<file path="src/rtl/draw_pkg.sv">
// Shared definitions for the drawing-engine scheduler.
//   X_W / Y_W / C_W    : VGA plot port field widths (x, y, color)
//   DEFAULT_FRAME_DIV  : clk cycles per frame tick, 60 Hz from a 50 MHz clock
//   sched_state_t      : scheduler FSM states
package draw_pkg;

   localparam int X_W = 8;
   localparam int Y_W = 7;
   localparam int C_W = 3;

   localparam int DEFAULT_FRAME_DIV = 833333;

   typedef enum logic [2:0] {
      IDLE,
      START,
      WAIT_DONE,
      RELEASE,
      NEXT,
      FRAME_END
   } sched_state_t;

endpackage

</file>
<file path="src/rtl/frame_tick_gen.sv">
// Free-running frame tick generator.
// Counts 0..FRAME_DIV-1 and pulses tick for one cycle at the terminal count.
// Ports:
//   clk    in  system clock
//   reset  in  synchronous active-high reset (count returns to 0)
//   tick   out one-cycle pulse every FRAME_DIV cycles
module frame_tick_gen
   import draw_pkg::*;
#(
   parameter int FRAME_DIV = DEFAULT_FRAME_DIV
) (
   input  logic clk,
   input  logic reset,
   output logic tick
);

   localparam int CNT_W = (FRAME_DIV > 1) ? $clog2(FRAME_DIV) : 1;
   localparam logic [CNT_W-1:0] LAST = CNT_W'(FRAME_DIV - 1);

   logic [CNT_W-1:0] count;

   assign tick = (count == LAST);

   always_ff @(posedge clk) begin
      if (reset) begin
         count <= '0;
      end else if (tick) begin
         count <= '0;
      end else begin
         count <= count + CNT_W'(1);
      end
   end

endmodule

</file>
<file path="src/rtl/draw_frame_scheduler.sv">
// Per-frame sequencer for drawing engines sharing one VGA plot port.
// On each frame tick (while enabled) every client is run in order 0..N-1
// through a begin_draw/done 4-phase handshake; only the active client's
// pixel stream reaches the VGA port.
//
// state     | meaning
// ----------|-----------------------------------------------------------
// IDLE      | no frame in progress, waiting for tick && enable
// START     | raise begin_draw for the current client, clear phase timer
// WAIT_DONE | begin_draw high, waiting for done (or phase timeout)
// RELEASE   | begin_draw low, waiting for done to drop (or phase timeout)
// NEXT      | advance to next client or finish the frame
// FRAME_END | drop frame_busy, count the completed frame
//
// Ports:
//   clk, reset          system clock, synchronous active-high reset
//   enable              allow new frames to start
//   begin_draw / done   per-client handshake
//   client_x/y/color    packed per-client pixel fields (client i in slice i)
//   client_drawEn       per-client plot strobes
//   x, y, color, drawEn registered VGA plot port
//   frame_busy          high from frame start until frame completion
//   frame_count         completed frames, wraps
//   overrun             sticky: tick arrived while a frame was in progress
//   timeout_err         sticky per-client handshake timeout
module draw_frame_scheduler
   import draw_pkg::*;
#(
   parameter int NUM_CLIENTS = 4,
   parameter int FRAME_DIV   = DEFAULT_FRAME_DIV,
   parameter int TIMEOUT     = 65535
) (
   input  logic                         clk,
   input  logic                         reset,
   input  logic                         enable,
   output logic [NUM_CLIENTS-1:0]       begin_draw,
   input  logic [NUM_CLIENTS-1:0]       done,
   input  logic [X_W*NUM_CLIENTS-1:0]   client_x,
   input  logic [Y_W*NUM_CLIENTS-1:0]   client_y,
   input  logic [C_W*NUM_CLIENTS-1:0]   client_color,
   input  logic [NUM_CLIENTS-1:0]       client_drawEn,
   output logic [X_W-1:0]               x,
   output logic [Y_W-1:0]               y,
   output logic [C_W-1:0]               color,
   output logic                         drawEn,
   output logic                         frame_busy,
   output logic [7:0]                   frame_count,
   output logic                         overrun,
   output logic [NUM_CLIENTS-1:0]       timeout_err
);

   localparam int IDX_W = (NUM_CLIENTS > 1) ? $clog2(NUM_CLIENTS) : 1;
   localparam int TMR_W = $clog2(TIMEOUT + 1);
   localparam logic [IDX_W-1:0] LAST_IDX = IDX_W'(NUM_CLIENTS - 1);
   localparam logic [TMR_W-1:0] TMR_MAX  = TMR_W'(TIMEOUT);

   sched_state_t     state;
   logic [IDX_W-1:0] index;
   logic [TMR_W-1:0] timer;
   logic             tick;
   logic             timer_max;

   logic [X_W-1:0] x_sel     [NUM_CLIENTS];
   logic [Y_W-1:0] y_sel     [NUM_CLIENTS];
   logic [C_W-1:0] color_sel [NUM_CLIENTS];

   frame_tick_gen #(
      .FRAME_DIV (FRAME_DIV)
   ) u_tick (
      .clk   (clk),
      .reset (reset),
      .tick  (tick)
   );

   for (genvar i = 0; i < NUM_CLIENTS; i++) begin : g_unpack
      assign x_sel[i]     = client_x[i*X_W +: X_W];
      assign y_sel[i]     = client_y[i*Y_W +: Y_W];
      assign color_sel[i] = client_color[i*C_W +: C_W];
   end

   assign timer_max = (timer == TMR_MAX);

   always_ff @(posedge clk) begin
      if (reset) begin
         state       <= IDLE;
         index       <= '0;
         timer       <= '0;
         begin_draw  <= '0;
         frame_busy  <= 1'b0;
         frame_count <= '0;
         overrun     <= 1'b0;
         timeout_err <= '0;
      end else begin
         // A tick during a frame is only flagged; the frame is never restarted.
         if (tick && (state != IDLE)) begin
            overrun <= 1'b1;
         end

         case (state)
            IDLE: begin
               if (tick && enable) begin
                  state      <= START;
                  index      <= '0;
                  frame_busy <= 1'b1;
               end
            end

            START: begin
               begin_draw <= NUM_CLIENTS'(1) << index;
               timer      <= '0;
               state      <= WAIT_DONE;
            end

            WAIT_DONE: begin
               if (done[index]) begin
                  begin_draw <= '0;
                  timer      <= '0;
                  state      <= RELEASE;
               end else if (timer_max) begin
                  timeout_err[index] <= 1'b1;
                  begin_draw         <= '0;
                  timer              <= '0;
                  state              <= RELEASE;
               end else begin
                  timer <= timer + TMR_W'(1);
               end
            end

            RELEASE: begin
               if (!done[index]) begin
                  state <= NEXT;
               end else if (timer_max) begin
                  timeout_err[index] <= 1'b1;
                  state              <= NEXT;
               end else begin
                  timer <= timer + TMR_W'(1);
               end
            end

            NEXT: begin
               if (index == LAST_IDX) begin
                  state <= FRAME_END;
               end else begin
                  index <= index + IDX_W'(1);
                  state <= START;
               end
            end

            FRAME_END: begin
               frame_busy  <= 1'b0;
               frame_count <= frame_count + 8'd1;
               state       <= IDLE;
            end

            default: state <= IDLE;
         endcase
      end
   end

   // Pixel fields follow the selected client every cycle; the plot strobe is
   // gated so that only a client holding begin_draw can write the screen.
   always_ff @(posedge clk) begin
      if (reset) begin
         x      <= '0;
         y      <= '0;
         color  <= '0;
         drawEn <= 1'b0;
      end else begin
         x      <= x_sel[index];
         y      <= y_sel[index];
         color  <= color_sel[index];
         drawEn <= (state == WAIT_DONE) && client_drawEn[index];
      end
   end

endmodule

</file>
<file path="config.mk">
export PLATFORM = asap7
export DESIGN_NAME = draw_frame_scheduler
export DESIGN_NICKNAME = d
export VERILOG_FILES = /design/src/rtl/draw_pkg.sv /design/src/rtl/frame_tick_gen.sv /design/src/rtl/draw_frame_scheduler.sv
export SDC_FILE = /design/constraint.sdc
export NUM_CORES = 1
export LEC_CHECK = 0
export BUFFER_PORTS_ARGS = -buffer_cell BUFx2_ASAP7_75t_R
export CORE_ASPECT_RATIO = 1.4
export CORE_UTILIZATION = 56
export CORNER = WC
export CTS_BUF_LIST = BUFx2_ASAP7_75t_R BUFx4_ASAP7_75t_R BUFx8_ASAP7_75t_R
export DETAILED_ROUTE_END_ITERATION = 16
export PLACE_DENSITY_LB_ADDON = 0.15
export SYNTH_ARGS = -nofsm -noshare
export SYNTH_HDL_FRONTEND = slang
export SYNTH_SLANG_ARGS = --single-unit
</file>
<file path="constraint.sdc">
# times in ps, capacitances in fF
create_clock -name clk -period 665 [get_ports clk]
set_input_delay 66.5 -clock clk [delete_from_list [all_inputs] [get_ports clk]]
set_output_delay 66.5 -clock clk [all_outputs]
set_load 0.5 [all_outputs]
</file>
==> impl_metrics.toml, run 1 <==
[route]
wl_m2_um = 352
wirelength_um = 1050
dr_wl_m4_um = 122
antenna_left = 0
drt_iter0_drc = 108
avgViaCountPerCell = 6.07
num_vias = 4212
wl_m3_um = 523
wire_per_inst_um = 1.51
drc_errors = 0
drtPass1Iterations = 3

[die]
fp.dieW_um = 10.8
die_h_um = 14.3
die_area_um2 = 153
ioPinCount = 120
core_um2 = 106
start_util_pct = 56.9
core.rowCount = 45

[logic_synthesis]
synth_compound_area_share_pct = 18.4
synth-xor-area-share_pct = 2.67
synthCells = 510
synth_cell_types = 25
ys_seq_area_share_pct = 37.9
synth_simple_gate_area_share_pct = 30.8
synth-adder-area-share_pct = 0
synth_comb_area_leader = "simple AND/OR/NAND/NOR gates"
ys_ff_latch = 78
syn-num-nets = 593
ys_warn_count = 1
synth_area_um2 = 60.1
syn_area_per_cell_um2 = 0.118

[clocking]
cts_sinks = 78
post_cts_resized = 0
path_clk_slew_ps = 36
numCtsBuffers = 9
postCtsHoldBufs = 0
clk_latency_ps = 92
htreeDepth = 3
clock_path_buffers = 2
tritoncts = "done"
postCtsSetupBuffers = 0
clock-root-buffer = "BUFx4"

[timing]
relSlewSlack_pct = 33.1
drv_slew = 0
fin_skew_ps = 6.34
final.setup.tns_ps = 0
fin_crit_sh_pct = 94.5
period_needed_ps = 628
fmax_mhz = 1590
setup_viol = 0
finalHoldViolCount = 0
worstMarginPinSlew_ps = 214
rsz0062_at_grt = "no"
worst_hold_slack_ps = 15.9

[setup_path]
path_buf_inv = 0
timing_worst_setup_path_type = "flop to flop"
crit_fanout = 5
cpPeakStageDelay_ps = 104
cp-end-kind = "flop"
worstPathArrival_ps = 701
crit_slowest_cell = "OR5x2"
cp.required_ps = 738
critPathTopFamily = "simple AND/OR/NAND/NOR gates"
critPathLaunchType = "flop"
path_cells = "OR5x2 > OR5x2 > OR4x2 > OR4x2 > OR3x1 > XOR2x2 > AND2x4"

[placement]
port_buffers = 119
post-dp-hpwl_um = 849
gp_congestion = 0.528
place_area_um2 = 68.5
dp_cells = 679

[pwr]
p_per_area_nw_per_um2 = 2820
ir_worst_vdd_uv = 990
clockPowerShare_pct = 34.0
internal_power_mw = 0.155
p_leak_nw = 909
p_seq_share_pct = 56.0
p_switching_mw = 0.0420
swShare_pct = 21.2
combPwrFrac_pct = 10.0

[final_layout]
postLayoutCellArea_um2 = 70.2
drive_above_1_share_pct = 47.5
insertedDiodeCount = 0
final_nets = 683
n_fill_cell = 610
syn_to_final_growth_pct = 16.8
multiInputGateArea_um2 = 31.2
register_area_um2 = 22.8
final_cells = 694

[global_routing]
grt_pass1_vias = 4371
grtUsageTotal_pct = 8.89
globalRoute.totalOverflow = 0
grt_first_pass_wirelength_um = 1780
grt_max_degree = 43

[worst_hold_path]
hold_path.class = "primary input to flop"

[status]
outcome = "complete, no violations"

[run]
cap_violations = 0
## layout by cell type (no fill, tap or decap), drive strengths merged
master,Yosys,final
OA211,27,27
OR3,25,25
OA21,12,12
OR4,8,8
INV,61,64
NAND2,32,32
NOR2,8,8
AOI21,6,6
XOR2,6,6
AO21,48,48
DFFHQN,78,78
OR2,33,33
AND4,5,5
AND2,57,57
OAI21,11,11
XNOR2,4,4
BUF,48,139
OR5,4,4
AOI211,2,2
OAI22,1,1
AND3,34,34
## cells by family (layout without fill, tap and decap cells)
group / Yosys count / in the layout
compound gates: 107 / 107
xor+xnor: 10 / 10
buf+inv: 109 / 203
flops: 78 / 78
simple gates: 206 / 206
## area by class of cell
cell class / count / area share [%]
multi-input combinational: 323 / 44.4
tap: 90 / 3.74
sequential: 78 / 32.4
clock buffer: 12 / 2.06
inverter: 61 / 3.82
timing repair buffer: 127 / 13.2
clock inverter: 3 / 0.312
## metrics by stage
| step | util [%] | setup slack [ps] | total power [mW] |
|---|---|---|---|
| floorplan | - | 46.5 | 0.128 |
| CTS | 66.4 | 34.8 | 0.199 |
| global placement | 64.8 | 40.8 | 0.135 |
| finish | 66.4 | 36.6 | 0.198 |
| global route | 66.4 | 19.7 | 0.204 |
| detailed placement | 64.8 | 35.1 | 0.135 |
## flip-flops by register name, summed over array words and instances (netlist names), 2 cells and up
name,flops
color,3
frame_count,8
state,3
timeout_err,4
u_tick.count,20
y,7
x,8
begin_draw,4
timer,16
index,2
## path summary, 6_finish.rpt
path                            cells past startpoint            start               end  slack (ps)
worst max-delay path                                7  u_tick.count[4]  u_tick.count[19]          37
worst min register to register                      1   timeout_err[2]    timeout_err[2]          80
worst max register to register                      7  u_tick.count[4]  u_tick.count[19]          37
worst min-delay path                                2            reset    timeout_err[2]          16
## metal layers
| layer | track usage (%) | vias up | part of all wire [%] |
|---|---|---|---|
| M4 | 5.13 | 57 | 12 |
| M5 | 4.41 | 0 | 5.0 |
| M6 | 0 | 0 | 0 |
| M1 | - | 1837 | - |
| M3 | 18.2 | 194 | 50 |
| M2 | 15.7 | 2124 | 33 |
| M7 | 0 | - | 0 |
## cells in the mapped netlist, drive strengths merged
| cell | count | area (um2) |
|---|---|---|
| NOR2 | 8 | 0.700 |
| AND2 | 57 | 5.04 |
| OA21 | 12 | 1.22 |
| DFFHQN | 78 | 22.7 |
| OA211 | 27 | 3.15 |
| AND3 | 34 | 2.97 |
| AOI211 | 2 | 0.350 |
| AO21 | 48 | 4.20 |
| XNOR2 | 4 | 0.642 |
| OAI22 | 1 | 0.146 |
| OR5 | 4 | 0.496 |
| OR2 | 33 | 2.95 |
| INV | 61 | 2.67 |
| OR4 | 8 | 0.846 |
| NAND2 | 32 | 2.80 |
| AND4 | 5 | 0.510 |
| XOR2 | 6 | 0.962 |
| OAI21 | 11 | 1.28 |
| BUF | 48 | 3.50 |
| OR3 | 25 | 2.19 |
| AOI21 | 6 | 0.700 |
## power by group through the flow
stage / logic (mW) / registers [mW] / clock network [mW]
after floorplan: 0.0122 / 0.115 / 0
after global placement: 0.0198 / 0.115 / 0
after detailed placement: 0.0200 / 0.115 / 0
after CTS: 0.0201 / 0.111 / 0.0685
after global routing: 0.0209 / 0.111 / 0.0718
final: 0.0199 / 0.111 / 0.0673
(Power assumes the default switching activity.)
==> run 2, diff against run 1 <==
- REMOVE_ABC_BUFFERS: default -> 1
==> run 2 against run 1 <==
Compared with the run above: via count is 1.5% higher; first-iteration DRC count shrank 19%; largest cell class unchanged; clock skew increased by 0.83 ps; clock power grew 6.1%; sequential share of layout area decreased by 0.067 points; critical endpoint unchanged; register-to-register slack got worse by 4 ps; cell count up 0.14%.
==> impl_metrics.toml, run 2 (synthesis gave the netlist of run 1 again) <==
[die]
fp.dieW_um = 10.8
core.rowCount = 45
start_util_pct = 56.9
die_h_um = 14.3
ioPinCount = 120
core_um2 = 106
die_area_um2 = 153

[final_layout]
fin_util_pct = 66.6
reg.largest.list = "u_tick.count x20, timer x16"
final_cell_mix = "BUFx2, DFFHQNx1, INVx1, AND2x2, AO21x1"
final_cells = 695
drive_above_1_share_pct = 47.6
insertedDiodeCount = 0
final_nets = 683
largest_reg_flops = 20
top_register = "u_tick.count"
final_common_cell = "BUFx2"
syn_to_final_growth_pct = 17.0

[timing]
final.setup.tns_ps = 0
worst_hold_slack_ps = 19.6
setup_viol = 0
period_needed_ps = 632
rsz0062_at_grt = "no"
fin_crit_sh_pct = 95.1
relSlewSlack_pct = 33.9
fin_skew_ps = 7.17
fmax_mhz = 1580
drv_slew = 0
finalHoldViolCount = 0
worstMarginPinSlew_ps = 211

[route]
antenna_left = 0
drc_errors = 0
drtPass1Iterations = 3
avgViaCountPerCell = 6.15
wl_m2_um = 354
dr_wl_m4_um = 147
wirelength_um = 1090
drt_iter0_drc = 88
wl_m3_um = 537
wire_per_inst_um = 1.57
num_vias = 4276

[setup_path]
cp-end-kind = "flop"
critPathTopFamily = "simple AND/OR/NAND/NOR gates"
crit_fanout = 5
crit_slowest_cell = "OR5x2"
cpPeakStageDelay_ps = 104
cp.required_ps = 738
path_buf_inv = 0
path_cells = "OR5x2 > OR5x2 > OR4x2 > OR4x2 > OR3x1 > XOR2x2 > AND2x4"
timing_worst_setup_path_type = "flop to flop"
worstPathArrival_ps = 705
critPathLaunchType = "flop"

[clocking]
numCtsBuffers = 9
post_cts_resized = 0
postCtsSetupBuffers = 0
postCtsHoldBufs = 0
clock-root-buffer = "BUFx4"
tritoncts = "done"
clock_path_buffers = 2
cts_sinks = 78
htreeDepth = 3
path_clk_slew_ps = 36
clk_latency_ps = 92

[worst_hold_path]
hold_path.class = "primary input to flop"

[pwr]
power_mw = 0.202
p_leak_nw = 912
ir_worst_vdd_uv = 938
p_per_area_nw_per_um2 = 2880

[global_routing]
grt_max_degree = 42
grt_pass1_vias = 4290
grt_first_pass_wirelength_um = 1830
grtUsageTotal_pct = 9.07
globalRoute.totalOverflow = 0

[placement]
gp_congestion = 0.522
port_buffers = 119
dp_cells = 679
post-dp-hpwl_um = 869

[status]
outcome = "complete, no violations"

[run]
cap_violations = 0
-- run 2: cell type report --
| class | instances | area [um2] |
|---|---|---|
| Timing Repair Buffer | 127 | 9.27 |
| Multi-Input combinational cell | 323 | 31.2 |
| Tap cell | 90 | 2.62 |
| Fill cell | 600 | 35.3 |
| Clock buffer | 13 | 1.62 |
| Sequential cell | 78 | 22.8 |
| Inverter | 61 | 2.68 |
| Clock inverter | 3 | 0.190 |
-- run 2: worst register-to-register path: cells and delay by family (launching register included) --
kind | cells | stage delay [ps]
and+or+nand+nor | 6 | 462
xor gates and xnor gates | 1 | 54
DFF | 1 | 99
-- run 2: per-stage QoR --
stage	setup slack (ps)	cell area (um2)
after floorplan	-41.4	56.6
after global placement	40.7	68.5
after detailed placement	31.5	68.5
after CTS	31.7	70.3
after global routing	17.6	70.3
final	32.6	70.3
-- run 2: worst paths after layout --
kind,start,endpoint,slack (ps),cells past startpoint
worst max-delay path,u_tick.count[3],u_tick.count[19],33,7
worst min-delay path,reset,timer[14],20,2
worst min register to register,timeout_err[2],timeout_err[2],78,1
worst max register to register,u_tick.count[3],u_tick.count[19],33,7
-- run 2: where the power goes --
group	switching (mW)	internal, mW	total [mW]
registers	0.000539	0.110	0.111
clock network	0.0355	0.0359	0.0714
logic	0.00649	0.0127	0.0199
-- run 2: layer usage --
metal | vias up | track usage (%)
M7 | - | 0
M6 | 0 | 0
M5 | 2 | 3.75
M4 | 59 | 6.40
M3 | 229 | 18.2
M2 | 2148 | 16.2
M1 | 1838 | -
